<file path="config.mk">
export PLATFORM = ihp-sg13g2
export DESIGN_NAME = uart_tx_arbiter
export DESIGN_NICKNAME = d
export VERILOG_FILES = /design/src/rtl/uart_tx_arbiter.sv
export SDC_FILE = /design/constraint.sdc
export NUM_CORES = 1
export LEC_CHECK = 0
export BUFFER_PORTS_ARGS = -buffer_cell sg13g2_buf_2
export CELL_PAD_IN_SITES_DETAIL_PLACEMENT = 0
export CELL_PAD_IN_SITES_GLOBAL_PLACEMENT = 1
export CORE_MARGIN = 22
export CORE_UTILIZATION = 39
export DETAILED_ROUTE_END_ITERATION = 12
export GPL_TIMING_DRIVEN = 0
export PLACE_DENSITY_LB_ADDON = 0.08
export RECOVER_POWER = 100
export SLEW_MARGIN = 20
export SYNTH_ARGS = -nofsm -noshare
export SYNTH_HDL_FRONTEND = slang
export SYNTH_SLANG_ARGS = --single-unit
</file>
<file path="constraint.sdc">
create_clock -name clk -period 1.2 [get_ports clk]
set_input_delay 0.24 -clock clk [delete_from_list [all_inputs] [get_ports clk]]
set_output_delay 0.24 -clock clk [all_outputs]
set_load 0.005 [all_outputs]
</file>
<file path="src/rtl/uart_tx_arbiter.sv">
// uart_tx_arbiter: lets N byte-stream clients share one uart_tx, one whole message at a time,
// in round-robin order. A watchdog takes the grant away from an owner that stops sending.
module uart_tx_arbiter #(
  parameter int N       = 2,
  parameter int TIMEOUT = 1000000,
  parameter int TW      = $clog2(TIMEOUT + 1)
) (
  input  logic           clk,
  input  logic           reset,
  input  logic [N-1:0]   req,
  input  logic [N-1:0]   wr,
  input  logic [8*N-1:0] din,
  output logic [N-1:0]   grant,
  output logic [N-1:0]   ready,
  output logic           timeout,
  output logic           uart_wr,
  output logic [7:0]     uart_din,
  input  logic           uart_ready
);
  localparam int            IW        = (N > 1) ? $clog2(N) : 1;
  localparam int            CW        = (TW > 0) ? TW : 1;
  localparam logic [CW-1:0] WDOG_LAST = CW'((TIMEOUT > 0) ? TIMEOUT - 1 : 0);
  localparam logic [CW-1:0] WDOG_ONE  = CW'(1);
  localparam logic [IW-1:0] LAST_RST  = IW'(N - 1);
  localparam logic [N-1:0]  ONE_HOT0  = N'(1);

  typedef enum logic [0:0] {IDLE = 1'b0, OWN = 1'b1} state_e;

  state_e        state_q;
  logic [N-1:0]  grant_q;
  logic [N-1:0]  block_q;
  logic [N-1:0]  block_d;
  logic [N-1:0]  eligible_d;
  logic [IW-1:0] owner_q;
  logic [IW-1:0] last_q;
  logic [IW-1:0] pick_d;
  logic [CW-1:0] wdog_q;
  logic          timeout_q;
  logic          own_req_d;
  logic          own_wr_d;
  logic          revoke_d;

  function automatic logic [IW-1:0] rr_pick(input logic [N-1:0] elig, input logic [IW-1:0] last);
    logic [IW-1:0] sel;
    logic          found;
    int            idx;
    sel   = '0;
    found = 1'b0;
    for (int k = 1; k <= N; k++) begin
      idx = (int'(last) + k) % N;
      if (!found && elig[idx]) begin
        sel   = IW'(idx);
        found = 1'b1;
      end
    end
    return sel;
  endfunction

  // A revoked client stays blocked until it lowers req for at least one cycle.
  always_comb begin
    eligible_d = req & ~block_q;
    pick_d     = rr_pick(eligible_d, last_q);
    own_req_d  = |(req & grant_q);
    own_wr_d   = |(wr & grant_q);
    revoke_d   = (TIMEOUT != 0) && (state_q == OWN) && own_req_d && uart_ready &&
                 !own_wr_d && (wdog_q == WDOG_LAST);
    block_d    = (block_q & req) | (revoke_d ? grant_q : '0);
  end

  always_comb begin
    uart_din = 8'h00;
    for (int i = 0; i < N; i++) begin
      if (grant_q[i]) begin
        uart_din = uart_din | din[8*i +: 8];
      end
    end
  end

  assign grant   = grant_q;
  assign ready   = grant_q & {N{uart_ready}};
  assign uart_wr = own_wr_d & uart_ready;
  assign timeout = timeout_q;

  // Release is checked before the watchdog so a simultaneous drop of req wins.
  always_ff @(posedge clk) begin
    if (!reset) begin
      state_q   <= IDLE;
      grant_q   <= '0;
      owner_q   <= '0;
      last_q    <= LAST_RST;
      wdog_q    <= '0;
      block_q   <= '0;
      timeout_q <= 1'b0;
    end else begin
      timeout_q <= 1'b0;
      block_q   <= block_d;
      case (state_q)
        IDLE: begin
          if (|eligible_d) begin
            state_q <= OWN;
            grant_q <= ONE_HOT0 << pick_d;
            owner_q <= pick_d;
            wdog_q  <= '0;
          end
        end
        OWN: begin
          if (!own_req_d) begin
            state_q <= IDLE;
            grant_q <= '0;
            last_q  <= owner_q;
          end else if (revoke_d) begin
            state_q   <= IDLE;
            grant_q   <= '0;
            last_q    <= owner_q;
            timeout_q <= 1'b1;
          end else if (uart_ready) begin
            wdog_q <= own_wr_d ? '0 : wdog_q + WDOG_ONE;
          end
        end
        default: begin
          state_q <= IDLE;
          grant_q <= '0;
        end
      endcase
    end
  end

endmodule

</file>
<file path="ihp-sg13g2_excerpts/config.mk">
# From ihp-sg13g2/config.mk (excerpt)
# The design's config.mk overrides what is set with ?=.
export DONT_USE_CELLS += \
sg13g2_lgcp_1 \
sg13g2_sighold \
sg13g2_slgcp_1 \
sg13g2_dfrbp_2
export MIN_ROUTING_LAYER    ?= Metal2
export MAX_ROUTING_LAYER    ?= Metal5
</file>
<file path="ihp-sg13g2_excerpts/tech.lef">
# From ihp-sg13g2/lef/sg13g2_tech.lef (excerpt)
LAYER Metal1
  TYPE ROUTING ;
  DIRECTION HORIZONTAL ;
  PITCH 0.42 ;
  WIDTH 0.16 ;
END Metal1
LAYER Metal2
  TYPE ROUTING ;
  DIRECTION VERTICAL ;
  PITCH 0.48 ;
  WIDTH 0.20 ;
END Metal2
LAYER Metal3
  TYPE ROUTING ;
  DIRECTION HORIZONTAL ;
  PITCH 0.42 ;
  WIDTH 0.20 ;
END Metal3
LAYER Metal4
  TYPE ROUTING ;
  DIRECTION VERTICAL ;
  PITCH 0.48 ;
  WIDTH 0.20 ;
END Metal4
LAYER Metal5
  TYPE ROUTING ;
  DIRECTION HORIZONTAL ;
  PITCH 0.42 ;
  WIDTH 0.20 ;
END Metal5
# From ihp-sg13g2/lef/sg13g2_stdcell.lef (excerpt)
SITE CoreSite
  CLASS CORE ;
  SIZE 0.48 BY 3.78 ;
END CoreSite
</file>
<file path="ihp-sg13g2_excerpts/setRC.tcl">
# From ihp-sg13g2/setRC.tcl (excerpt)
# kohm/um and pF/um, for estimates until the routed wires are extracted.
set_layer_rc -layer Metal2 -resistance 2.53519E-03 -capacitance 1.69121E-04
set_layer_rc -layer Metal3 -resistance 1.54329E-03 -capacitance 1.82832E-04
set_layer_rc -layer Metal4 -resistance 6.31424E-04 -capacitance 1.66454E-04
set_layer_rc -layer Metal5 -resistance 6.84051E-04 -capacitance 8.57431E-05
set_wire_rc -signal -resistance 2.07259E-03 -capacitance 1.73072E-04
set_wire_rc -clock -resistance 2.48603E-03 -capacitance 1.44812E-04
</file>
<file path="ihp-sg13g2_excerpts/cells.lib">
/* Excerpt of the cell library that the flow read, with its values unchanged. It holds, for a
   selection of cell families, the type with the most instances after synthesis (run 1). It also
   covers part of the worst setup path after layout (run 1). Some of that path's arcs have their
   delay table, with only the index points near the path's slews and loads. Other cells, attributes
   and tables are omitted. */
/* ihp-sg13g2/lib/sg13g2_stdcell_typ_1p20V_25C.lib */
library (sg13g2_stdcell_typ_1p20V_25C) {
  delay_model : table_lookup;
  capacitive_load_unit (1,pf);
  leakage_power_unit : "1pW";
  time_unit : "1ns";
  voltage_unit : "1V";
  nom_temperature : 25;
  nom_voltage : 1.2;
  operating_conditions (sg13g2_stdcell_typ_1p20V_25C) {
    process : 1;
    temperature : 25;
    voltage : 1.2;
  }
  lu_table_template (TIMING_DELAY_7x7ds1) {
    variable_1 : input_net_transition;
    variable_2 : total_output_net_capacitance;
  }
  cell (sg13g2_a22oi_1) {
    area : 10.8486;
    cell_leakage_power : 138.865;
    pin (Y) {
      direction : "output";
      function : "!((A1*A2)+(B1*B2))";
      max_capacitance : 0.3;
    }
    pin (A1) {
      direction : "input";
      capacitance : 0.00310361;
    }
    pin (A2) {
      direction : "input";
      capacitance : 0.00309569;
    }
    pin (B1) {
      direction : "input";
      capacitance : 0.00303787;
    }
    pin (B2) {
      direction : "input";
      capacitance : 0.00301539;
    }
  }
  cell (sg13g2_and4_1) {
    area : 14.5152;
    pin (X) {
      direction : "output";
      function : "(A*B*C*D)";
      max_capacitance : 0.3;
      timing () {
        related_pin : "B";
        timing_sense : positive_unate;
        timing_type : combinational;
        cell_rise (TIMING_DELAY_7x7ds1) {
          index_1 ("0.0966, 0.174");
          index_2 ("0.001, 0.0234");
          values ( \
            "0.157046, 0.240545", \
            "0.18056, 0.26552" \
          );
        }
      }
    }
    pin (A) {
      direction : "input";
      capacitance : 0.00236977;
    }
    pin (B) {
      direction : "input";
      capacitance : 0.00249579;
    }
    pin (C) {
      direction : "input";
      capacitance : 0.00249119;
    }
    pin (D) {
      direction : "input";
      capacitance : 0.00249915;
    }
  }
  cell (sg13g2_buf_4) {
    area : 14.5152;
    pin (X) {
      direction : "output";
      function : "A";
      max_capacitance : 1.2;
      timing () {
        related_pin : "A";
        timing_sense : positive_unate;
        timing_type : combinational;
        cell_fall (TIMING_DELAY_7x7ds1) {
          index_1 ("0.0186, 0.0966, 0.174");
          index_2 ("0.001, 0.0936");
          values ( \
            "0.0624446, 0.126646", \
            "0.0998451, 0.165055", \
            "0.124525, 0.191821" \
          );
        }
      }
    }
    pin (A) {
      direction : "input";
      capacitance : 0.00370215;
    }
  }
  cell (sg13g2_dfrbpq_1) {
    area : 48.9888;
    cell_leakage_power : 510.516;
    pin (Q) {
      direction : "output";
      function : "IQ";
      max_capacitance : 0.3;
    }
    pin (CLK) {
      direction : "input";
      capacitance : 0.00276968;
    }
    pin (D) {
      direction : "input";
      capacitance : 0.00141962;
    }
    pin (RESET_B) {
      direction : "input";
      capacitance : 0.00508666;
    }
    ff (IQ,IQN) {
      clear : "RESET_B'";
      clocked_on : "CLK";
      next_state : "D";
    }
  }
  cell (sg13g2_dfrbpq_2) {
    area : 50.8032;
    pin (Q) {
      direction : "output";
      function : "IQ";
      max_capacitance : 0.6;
      timing () {
        related_pin : "CLK";
        timing_sense : non_unate;
        timing_type : rising_edge;
        cell_fall (TIMING_DELAY_7x7ds1) {
          index_1 ("0.0186, 0.0966");
          index_2 ("0.001, 0.0468, 0.078");
          values ( \
            "0.166796, 0.229169, 0.264228", \
            "0.204373, 0.266674, 0.301771" \
          );
        }
      }
    }
    pin (CLK) {
      direction : "input";
      capacitance : 0.00277906;
    }
    pin (D) {
      direction : "input";
      capacitance : 0.00142328;
    }
    pin (RESET_B) {
      direction : "input";
      capacitance : 0.00513072;
    }
    ff (IQ,IQN) {
      clear : "RESET_B'";
      clocked_on : "CLK";
      next_state : "D";
    }
  }
  cell (sg13g2_inv_1) {
    area : 5.4432;
    cell_leakage_power : 63.0032;
    pin (Y) {
      direction : "output";
      function : "!(A)";
      max_capacitance : 0.3;
    }
    pin (A) {
      direction : "input";
      capacitance : 0.00286745;
    }
  }
  cell (sg13g2_nand2_1) {
    area : 7.2576;
    cell_leakage_power : 81.2456;
    pin (Y) {
      direction : "output";
      function : "!(A*B)";
      max_capacitance : 0.3;
    }
    pin (A) {
      direction : "input";
      capacitance : 0.00288593;
    }
    pin (B) {
      direction : "input";
      capacitance : 0.00297812;
    }
  }
  cell (sg13g2_o21ai_1) {
    area : 9.072;
    cell_leakage_power : 126.64;
    pin (Y) {
      direction : "output";
      function : "!((A1+A2)*B1)";
      max_capacitance : 0.3;
    }
    pin (A1) {
      direction : "input";
      capacitance : 0.00337155;
    }
    pin (A2) {
      direction : "input";
      capacitance : 0.0033406;
    }
    pin (B1) {
      direction : "input";
      capacitance : 0.00320963;
    }
  }
  cell (sg13g2_or2_1) {
    area : 9.072;
    pin (X) {
      direction : "output";
      function : "(A+B)";
      max_capacitance : 0.3;
      timing () {
        related_pin : "A";
        timing_sense : positive_unate;
        timing_type : combinational;
        cell_fall (TIMING_DELAY_7x7ds1) {
          index_1 ("0.0186, 0.0966");
          index_2 ("0.001, 0.0234");
          values ( \
            "0.0927283, 0.157376", \
            "0.122088, 0.187558" \
          );
        }
      }
    }
    pin (A) {
      direction : "input";
      capacitance : 0.00246875;
    }
    pin (B) {
      direction : "input";
      capacitance : 0.00229712;
    }
  }
}
</file>
---- The excerpt's cells in the synthesized netlist (run 1) ----
cells by type
  cell              number  area (µm²)
  a22oi_1           29      314.6
  dfrbpq_1          28      1371.7
  inv_1             19      103.4
  o21ai_1           17      154.2
  nand2_1           13      94.3
  and4_1            3       43.5
  or2_1             2       18.1
  buf_4             1       14.5
  other types (21)  117     1179.4
  all cells         229     3293.9

---- Cell delays on the worst setup path of the routed design (run 1) ----
Extracted parasitics: loads include the wires, and delays are computed at the effective capacitance, not at the whole load.
launch
  path kind ............................... register -> register
  launch clock arrival .................... 0.1953 ns
arc by arc
  cell      timing arc  edge in and out  wire delay to the input (ns)  input transition (ns)  load (pF)  arc delay (ns)
  dfrbpq_2  CLK->Q      rise->fall       0.0000                        0.0510                 0.0323     0.2247
  or2_1     A->X        fall->fall       0.0002                        0.0619                 0.0070     0.1266
  nor4_2    B->Y        fall->rise       0.0000                        0.0386                 0.0090     0.1607
  and4_1    B->X        rise->rise       0.0001                        0.1379                 0.0111     0.2075
  o21ai_1   A2->Y       rise->fall       0.0001                        0.0691                 0.0063     0.0786
  buf_4     A->X        fall->fall       0.0001                        0.0611                 0.0237     0.0986
  buf_16    A->X        fall->fall       0.0003                        0.0330                 0.0449     0.0774
  buf_16    A->X        fall->fall       0.0020                        0.0245                 0.0232     0.0698
  buf_16    A->X        fall->fall       0.0004                        0.0205                 0.0398     0.0708
  a22oi_1   A2->Y       fall->rise       0.0005                        0.0231                 0.0047     0.0848
at the end point
  arrival time ............................ 1.3984 ns
  required time ........................... 1.2684 ns
  setup slack ............................. -0.1299 ns

==> results.py, run 1 <==
metrics = {
    "clock_tree": {
        "numCtsBuffers": 5,
        "insertion_delay_ps": 200,
        "root_buffer": "buf_4",
        "cts_tree": "done",
        "path_clk_slew_ps": 50,
        "clockBufferDepth": 2,
        "htree_levels": 2,
        "clock_sink_count": 28,
    },
    "critical_path": {
        "arrival_ps": 1400,
        "slowest_stage": "dfrbpq_2",
        "slowest_delay_ps": 220,
        "end_kind": "register",
        "worstPathRequired_ps": 1270,
        "worstPathCellList": "or2_1 > nor4_2 > and4_1 > o21ai_1 > buf_4 > buf_16 > buf_16 > buf_16 > a22oi_1",
        "cp_common_cell": "buf_16",
        "crit_path_max_fanout": 8,
        "cpLargestDelayFamily": "simple AND/OR/NAND/NOR gates",
        "start_kind": "register",
        "critical_path_class": "reg -> reg",
        "worst-path-buf-inv": 4,
    },
    "global_route": {
        "antenna_found_initial": 0,
        "grt_use_total": 0.0614,
        "grt_pass1_vias": 1957,
        "grt_overflow_total": 0,
        "grt_max_degree": 9,
        "grt_pass1_wl_mm": 12.5,
    },
    "yosys": {
        "synthesis.area_um2": 3290,
        "yosysUniqueCellTypes": 29,
        "syn_area_per_cell_um2": 14.4,
        "synth_largest_area_cell": "dfrbpq_1",
        "synthCells": 229,
        "synth_top_area_share": 0.416,
        "synth-warning-count": 1,
        "ys_top_cells_by_area": "dfrbpq_1 42%, a22oi_1 9.6%, a21oi_1 5.0%",
        "seq_area_frac_synth": 0.416,
        "synth_seq_cells": 28,
    },
    "timing": {
        "finalHoldViolations": 0,
        "finalCritPeriodShare": 1.11,
        "drv_fanout": 0,
        "period_needed_ps": 1330,
        "setup_tns_ps": -2130,
        "timing.hold.ws_ps": 231,
        "setup_violations": 24,
        "setup_slack_ps": -130,
        "fin_worst_skew_ps": 8.74,
        "slew_violations": 0,
        "worst_slew_pin_slew_ps": 231,
        "fmax_ghz": 0.752,
        "rsz0062_at_grt": "true",
        "relSlewSlack": 0.908,
    },
    "final_layout": {
        "final_area_um2": 4490,
        "mostFrequentLayoutCell": "buf_2",
        "area_growth_pct": 36.1,
        "antennaDiodeCount": 0,
        "final_cell_mix": "40 x buf_2, 31 x buf_1, 29 x a22oi_1, 28 x tiehi, 19 x inv_1",
        "drive_above_1_share": 0.243,
        "nNetsFinal": 359,
    },
    "detailed_routing": {
        "wl_metal3_mm": 3.66,
        "wl_per_cell_um": 24.3,
        "drtIter0Drc": 143,
        "dr.pass1.iters": 5,
        "drc": 0,
        "vias_per_cell": 6.03,
        "dr.max_layer_used": "Metal5",
        "vias": 2014,
        "wl_metal2_mm": 4.22,
        "drt-total-wl_mm": 8.12,
        "antenna_left": 0,
        "wl_metal4_um": 222,
    },
    "die": {
        "coreArea_um2": 8320,
        "die-area_um2": 18500,
        "num_io_pins": 37,
        "initial_core_util": 0.396,
        "num_rows": 24,
        "fp.dieH_um": 136,
        "die_x_um": 136,
        "tap_cells": 0,
    },
    "placed_design": {
        "pre_cts_ws_ps": -614,
        "place_area_um2": 3910,
        "portBuffers": 36,
        "place.gp.congestion": 0.502,
        "dpl.hpwl_mm": 5.92,
    },
    "power": {
        "p_sw_mw": 0.337,
        "p_int_mw": 1.54,
        "p_total_mw": 1.88,
        "seqPwrFrac": 0.681,
        "p_leak_nw": 257,
        "p_per_area_nw_per_um2": 419,
        "swShare": 0.180,
        "ir_drop_mv": 4.35,
        "pwr-share-comb": 0.126,
        "p_clk_frac": 0.193,
    },
    "flow_run": {
        "maxCapViolations": 0,
    },
    "outcome": {
        "violations": "negative setup slack",
        "outcome": "complete, but fails checks",
    },
    "hold_path": {
        "hp-class": "in -> reg",
    },
}
final cells by class:
class | count | area [um2]
sequential | 28 | 1390
timing repair buffer | 74 | 813
clock buffer | 5 | 72.6
inverter | 19 | 103
tie | 28 | 203
buffer | 12 | 152
multi-input combinational | 168 | 1750
fill | 512 | 3830
worst paths after layout:
| kind | start | to | slack [ps] | depth (start not counted) |
|---|---|---|---|---|
| setup reg to reg | wdog_q[6] | wdog_q[15] | -130 | 9 |
| hold / removal | reset | timeout | 230 | 2 |
| setup / recovery | wdog_q[6] | wdog_q[15] | -130 | 9 |
| hold reg to reg | block_q[1] | block_q[1] | 310 | 2 |
layer usage:
metal / global-route usage / up-vias
Metal1: - / 1055
Metal4: 0.00132 / 4
Metal3: 0.0960 / 60
Metal5: 0 / -
Metal2: 0.156 / 895
synth_stat cells:
master / instances
inv_1: 19
nor4_1: 10
buf_2: 1
a21o_1: 4
tiehi: 1
a22oi_1: 29
nand3_1: 9
nor2_1: 12
nand2_1: 13
and3_1: 3
and4_1: 3
and2_1: 5
nand4_1: 7
nor3_1: 6
a221oi_1: 4
nand3b_1: 3
nor3_2: 1
o21ai_1: 17
buf_1: 10
or3_1: 9
dfrbpq_1: 28
nand2b_1: 9
buf_8: 1
buf_4: 1
a21oi_1: 18
nor2b_1: 1
or4_1: 1
xnor2_1: 2
or2_1: 2
power by group through the flow:
| stage | sequential [mW] | clock (mW) | combinational, mW |
|---|---|---|---|
| finish | 1.28 | 0.363 | 0.237 |
| global route | 1.28 | 0.406 | 0.260 |
| CTS | 1.28 | 0.380 | 0.221 |
| detailed placement | 1.30 | 0 | 0.179 |
| global placement | 1.30 | 0 | 0.168 |
| floorplan | 1.29 | 0 | 0.0906 |
cell families after synthesis:
| kind of cell | count (synthesis) | share of synthesized area |
|---|---|---|
| xor+xnor | 2 | 0.00881 |
| compound gates | 72 | 0.225 |
| simple gates | 94 | 0.280 |
| flops | 28 | 0.416 |
| other cells | 1 | 0.00220 |
| buf+inv | 32 | 0.0678 |
flip-flops by register name, indices dropped and copies added (netlist names):
signal	count
wdog_q	20
owner_q	1
last_q	1
timeout	1
block_q	2
state_q	1
grant	2
through the flow:
stage,utilization,std cells
floorplan,-,256
global placement,0.459,292
detailed placement,0.470,305
CTS,0.522,327
global route,0.539,334
finish,0.539,334
what timing repair did:
action,in CTS,in global routing
pin swaps,8,19
gates resized for setup,34,19
setup endpoints to repair,27,35
setup buffers,21,10
cloned,0,0
hold buffers,0,0
(Power assumes the default switching activity.)
==> inputs of run 2 (changes only) <==
--- a/config.mk
+++ b/config.mk
@@ -8,7 +8,6 @@
 export BUFFER_PORTS_ARGS = -buffer_cell sg13g2_buf_2
 export CELL_PAD_IN_SITES_DETAIL_PLACEMENT = 0
 export CELL_PAD_IN_SITES_GLOBAL_PLACEMENT = 1
-export CORE_MARGIN = 22
 export CORE_UTILIZATION = 39
 export DETAILED_ROUTE_END_ITERATION = 12
 export GPL_TIMING_DRIVEN = 0
==> run 2 against run 1 <==
The run still ends with negative setup slack unresolved. Final area shrank 0.20%. Sequential cell count unchanged. Register-to-register slack better by 30 ps. First-iteration DRC count decreased by 11%. Largest power group unchanged.
==> results.py, run 2 (synthesis gave the netlist of run 1 again) <==
metrics = {
    "die": {
        "fp.dieH_um": 127,
        "num_io_pins": 37,
        "coreArea_um2": 7930,
        "tap_cells": 0,
        "num_rows": 23,
        "die-area_um2": 16100,
        "die_x_um": 127,
        "initial_core_util": 0.416,
    },
    "critical_path": {
        "slowest_stage": "dfrbpq_1",
        "critical_path_class": "reg -> reg",
        "crit_path_max_fanout": 8,
        "start_kind": "register",
        "end_kind": "register",
        "critPathLaunch": "wdog_q[5]",
        "cp_num_cells": 7,
        "worstPathRequired_ps": 1270,
        "slowest_delay_ps": 250,
        "arrival_ps": 1370,
        "worst-r2r-cell-count": 7,
        "worstSetupEndpoint": "wdog_q[15]",
        "reg2reg_slack_ps": -100,
        "worst-path-buf-inv": 2,
        "r2r-end": "wdog_q[15]",
        "reg2reg_from": "wdog_q[5]",
        "cpLargestDelayFamily": "simple AND/OR/NAND/NOR gates",
        "worstPathCellList": "nand4_1 > nor4_2 > o21ai_1 > buf_2 > buf_4 > or3_1 > a22oi_1",
    },
    "global_route": {
        "grt_pass1_vias": 1971,
        "grt_use_total": 0.0701,
        "antenna_found_initial": 0,
        "grt_overflow_total": 0,
        "grt_pass1_wl_mm": 12.7,
        "grt_max_degree": 9,
    },
    "power": {
        "p_total_mw": 1.87,
        "p_leak_nw": 234,
        "ir_drop_mv": 4.25,
        "p_per_area_nw_per_um2": 418,
    },
    "timing": {
        "rsz0062_at_grt": "true",
        "setup_violations": 21,
        "timing.hold.ws_ps": 213,
        "setup_slack_ps": -100,
        "period_needed_ps": 1300,
        "worst_slew_pin_slew_ps": 253,
        "finalHoldViolations": 0,
        "drv_fanout": 0,
        "fin_worst_skew_ps": 2.35,
        "fmax_ghz": 0.769,
        "relSlewSlack": 0.899,
        "finalCritPeriodShare": 1.08,
        "slew_violations": 0,
    },
    "detailed_routing": {
        "vias_per_cell": 6.14,
        "drt-total-wl_mm": 8.10,
        "drtIter0Drc": 127,
        "antenna_left": 0,
        "drc": 0,
        "vias": 2045,
        "wl_per_cell_um": 24.3,
        "dr.pass1.iters": 4,
    },
    "final_layout": {
        "area_growth_pct": 35.8,
        "drive_above_1_share": 0.246,
        "largest-register": "wdog_q",
        "mostFrequentLayoutCell": "buf_2",
        "largest_reg_flops": 20,
        "num-fill-cells": 467,
        "final_cell_mix": "39 x buf_2, 32 x buf_1, 29 x a22oi_1, 28 x tiehi, 19 x inv_1",
        "antennaDiodeCount": 0,
        "nNetsFinal": 358,
    },
    "clock_tree": {
        "root_buffer": "buf_4",
        "hold_buffers": 0,
        "path_clk_slew_ps": 50,
        "clock_sink_count": 28,
        "clockBufferDepth": 2,
        "htree_levels": 2,
        "numCtsBuffers": 5,
        "cts_tree": "done",
        "insertion_delay_ps": 200,
    },
    "outcome": {
        "outcome": "complete, but fails checks",
        "violations": "negative setup slack",
    },
    "hold_path": {
        "hp-class": "in -> reg",
        "hold_depth": 2,
        "hold_path.startpoint": "reset",
    },
    "placed_design": {
        "portBuffers": 36,
        "place.gp.congestion": 0.470,
        "dpl.hpwl_mm": 5.83,
    },
    "flow_run": {
        "maxCapViolations": 0,
    },
}
[run 2: cell count changes in the layout (fill, tap and decap cells not counted), sizes merged]
cell	previous run	this run
buf	91	90
[run 2: through the flow]
| stage | worst slack [ps] | utilization | instances | setup TNS (ps) | instance area [um2] |
|---|---|---|---|---|---|
| finish | -100 | 0.565 | 333 | -1060 | 4480 |
| global route | -162 | 0.565 | 333 | -3210 | 4480 |
| CTS | -106 | 0.557 | 328 | -1710 | 4420 |
| detailed placement | -595 | 0.493 | 305 | -10450 | 3910 |
| global placement | -332 | 0.481 | 292 | -6070 | 3820 |
| floorplan | 27.7 | - | 256 | 0 | 3490 |
[run 2: repair_timing]
action	CTS	global route
setup buffers	23	7
setup endpoints to repair	26	33
pin swaps	11	10
gates resized for setup	45	15
gates cloned	0	0
[run 2: metal layers]
metal / vias to the layer above / track usage / wire length, um
Metal3: 54 / 0.104 / 3200
Metal4: 0 / 0 / 267
Metal5: - / 0 / 0
Metal2: 938 / 0.186 / 4640
Metal1: 1053 / - / -
[run 2: how the worst min path moves through the flow]
| stage | to |
|---|---|
| floorplan | block_q[1] |
| global placement | block_q[1] |
| detailed placement | block_q[1] |
| CTS | last_q |
| global route | last_q |
| finish | last_q |
[run 2: power by group]
group	switching, mW	total, mW	internal, mW
sequential	0.00926	1.28	1.27
clock	0.205	0.360	0.155
combinational	0.118	0.229	0.111
[run 2: layout make-up]
cell class	instances	area, um2	share of cell area
Sequential cell	28	1400	0.312
Tie cell	28	203	0.0454
Timing Repair Buffer	74	798	0.178
Buffer	11	147	0.0328
Inverter	19	103	0.0231
Multi-Input combinational cell	168	1750	0.392
Clock buffer	5	72.6	0.0162
==> inputs of run 3 (changes only) <==
--- a/config.mk
+++ b/config.mk
@@ -5,6 +5,7 @@
 export SDC_FILE = /design/constraint.sdc
 export NUM_CORES = 1
 export LEC_CHECK = 0
+export ABC_CLOCK_PERIOD_IN_PS = 1200
 export BUFFER_PORTS_ARGS = -buffer_cell sg13g2_buf_2
 export CELL_PAD_IN_SITES_DETAIL_PLACEMENT = 0
 export CELL_PAD_IN_SITES_GLOBAL_PLACEMENT = 1
@@ -13,6 +14,7 @@
 export GPL_TIMING_DRIVEN = 0
 export PLACE_DENSITY_LB_ADDON = 0.08
 export RECOVER_POWER = 100
+export SKIP_CTS_REPAIR_TIMING = 1
 export SLEW_MARGIN = 20
 export SYNTH_ARGS = -nofsm -noshare
 export SYNTH_HDL_FRONTEND = slang
==> run 3 against run 2 <==
The flow still finishes with violations (negative setup slack). First-iteration DRC count decreased by 40%. Non-clock buffer count down 2. Total power fell by 0.48%. Combinational power down 2%. Critical endpoint is now wdog_q[12].
==> results.py, run 3 (synthesis gave the netlist of run 1 again) <==
metrics = {
    "final_layout": {
        "antennaDiodeCount": 0,
        "area_growth_pct": 33.4,
        "utilization": 0.554,
        "final_cell_mix": "38 x buf_2, 34 x buf_1, 29 x a22oi_1, 28 x tiehi, 22 x dfrbpq_1",
        "largest-register": "wdog_q",
        "finalNonFillerCells": 331,
        "drive_above_1_share": 0.215,
        "mostFrequentLayoutCell": "buf_2",
        "nNetsFinal": 356,
        "largest_reg_flops": 20,
    },
    "detailed_routing": {
        "vias": 2043,
        "wl_metal4_um": 167,
        "vias_per_cell": 6.17,
        "wl_metal2_mm": 4.54,
        "drc": 0,
        "dr.pass1.iters": 4,
        "wl_metal3_mm": 3.14,
        "drtIter0Drc": 76,
        "wl_per_cell_um": 23.7,
        "drt-total-wl_mm": 7.84,
        "antenna_left": 0,
    },
    "power": {
        "p_leak_nw": 237,
        "p_total_mw": 1.86,
        "p_per_area_nw_per_um2": 424,
        "ir_drop_mv": 7.75,
    },
    "placed_design": {
        "dpl.hpwl_mm": 5.83,
        "place.gp.congestion": 0.470,
        "placed_cells": 305,
        "portBuffers": 36,
    },
    "clock_tree": {
        "numCtsBuffers": 5,
        "htree_levels": 2,
        "clockBufferDepth": 2,
        "root_buffer": "buf_4",
        "path_clk_slew_ps": 50,
        "insertion_delay_ps": 200,
        "cts_tree": "done",
        "clock_sink_count": 28,
    },
    "die": {
        "coreArea_um2": 7930,
        "die-area_um2": 16100,
        "die_x_um": 127,
        "initial_core_util": 0.416,
        "num_io_pins": 37,
        "tap_cells": 0,
        "num_rows": 23,
        "fp.dieH_um": 127,
    },
    "critical_path": {
        "arrival_ps": 1460,
        "critical_path_class": "reg -> reg",
        "end_kind": "register",
        "start_kind": "register",
        "crit_path_max_fanout": 8,
        "worstPathRequired_ps": 1270,
    },
    "global_route": {
        "antenna_found_initial": 0,
        "grt_pass1_vias": 1856,
        "grt_max_degree": 9,
        "grt_pass1_wl_mm": 11.8,
        "grt_overflow_total": 0,
        "grt_use_total": 0.0650,
    },
    "timing": {
        "drv_fanout": 0,
        "worst_slew_pin_slew_ps": 207,
        "period_needed_ps": 1390,
        "fin_worst_skew_ps": 3.36,
        "finalHoldViolations": 0,
        "setup_violations": 23,
        "rsz0062_at_grt": "true",
        "finalCritPeriodShare": 1.16,
        "slew_violations": 0,
        "relSlewSlack": 0.918,
        "fmax_ghz": 0.721,
        "setup_slack_ps": -187,
    },
    "outcome": {
        "violations": "negative setup slack",
        "outcome": "complete, but fails checks",
    },
    "flow_run": {
        "maxCapViolations": 0,
    },
    "hold_path": {
        "hp-class": "in -> reg",
    },
}
## run 3: area by class of cell
class,count,area [um2]
clock buffers,5,72.6
flip-flops and latches,28,1380
inverters,19,103
multi-input cells,168,1760
fillers,474,3530
plain buffers,12,152
tie cells,28,203
repair buffers,71,719
## run 3: per-stage QoR
step | setup TNS, ps | area (um2) | hold WS [ps] | setup slack (ps)
2_1_floorplan | 0 | 3490 | 273 | 27.7
3_3_place_gp | -6070 | 3820 | 290 | -332
3_5_place_dp | -10450 | 3910 | 289 | -595
4_1_cts | -10590 | 3980 | 207 | -613
5_1_grt | -5380 | 4390 | 213 | -263
6_report | -3470 | 4390 | 217 | -187
## run 3: worst paths after layout
path | from | endpoint | depth (start not counted) | slack, ps
worst max-delay path | wdog_q[1] | wdog_q[12] | 10 | -190
worst min-delay path | reset | timeout | 2 | 220
worst max register to register | wdog_q[1] | wdog_q[12] | 10 | -190
worst min register to register | block_q[1] | block_q[1] | 2 | 300
## run 3: worst max-delay path, cell delays in order, from the launching register on
cell and delay (ps):
dfrbpq_2 220, nand4_1 120, buf_2 120, nor3_2 150, and4_1 190, o21ai_1 80, buf_4 90, buf_16 80
buf_16 70, buf_16 70, a22oi_1 80
## run 3: power breakdown
group          switching, mW  internal (mW)
combinational          0.117          0.107
clock                  0.203          0.155
sequential           0.00936           1.27
total                  0.330           1.53
## run 3: metal layers
metal | GRT usage | vias up | share of wire
Metal5 | 0 | - | 0
Metal4 | 0 | 0 | 0.021
Metal3 | 0.0983 | 51 | 0.40
Metal2 | 0.171 | 944 | 0.58
Metal1 | - | 1048 | -
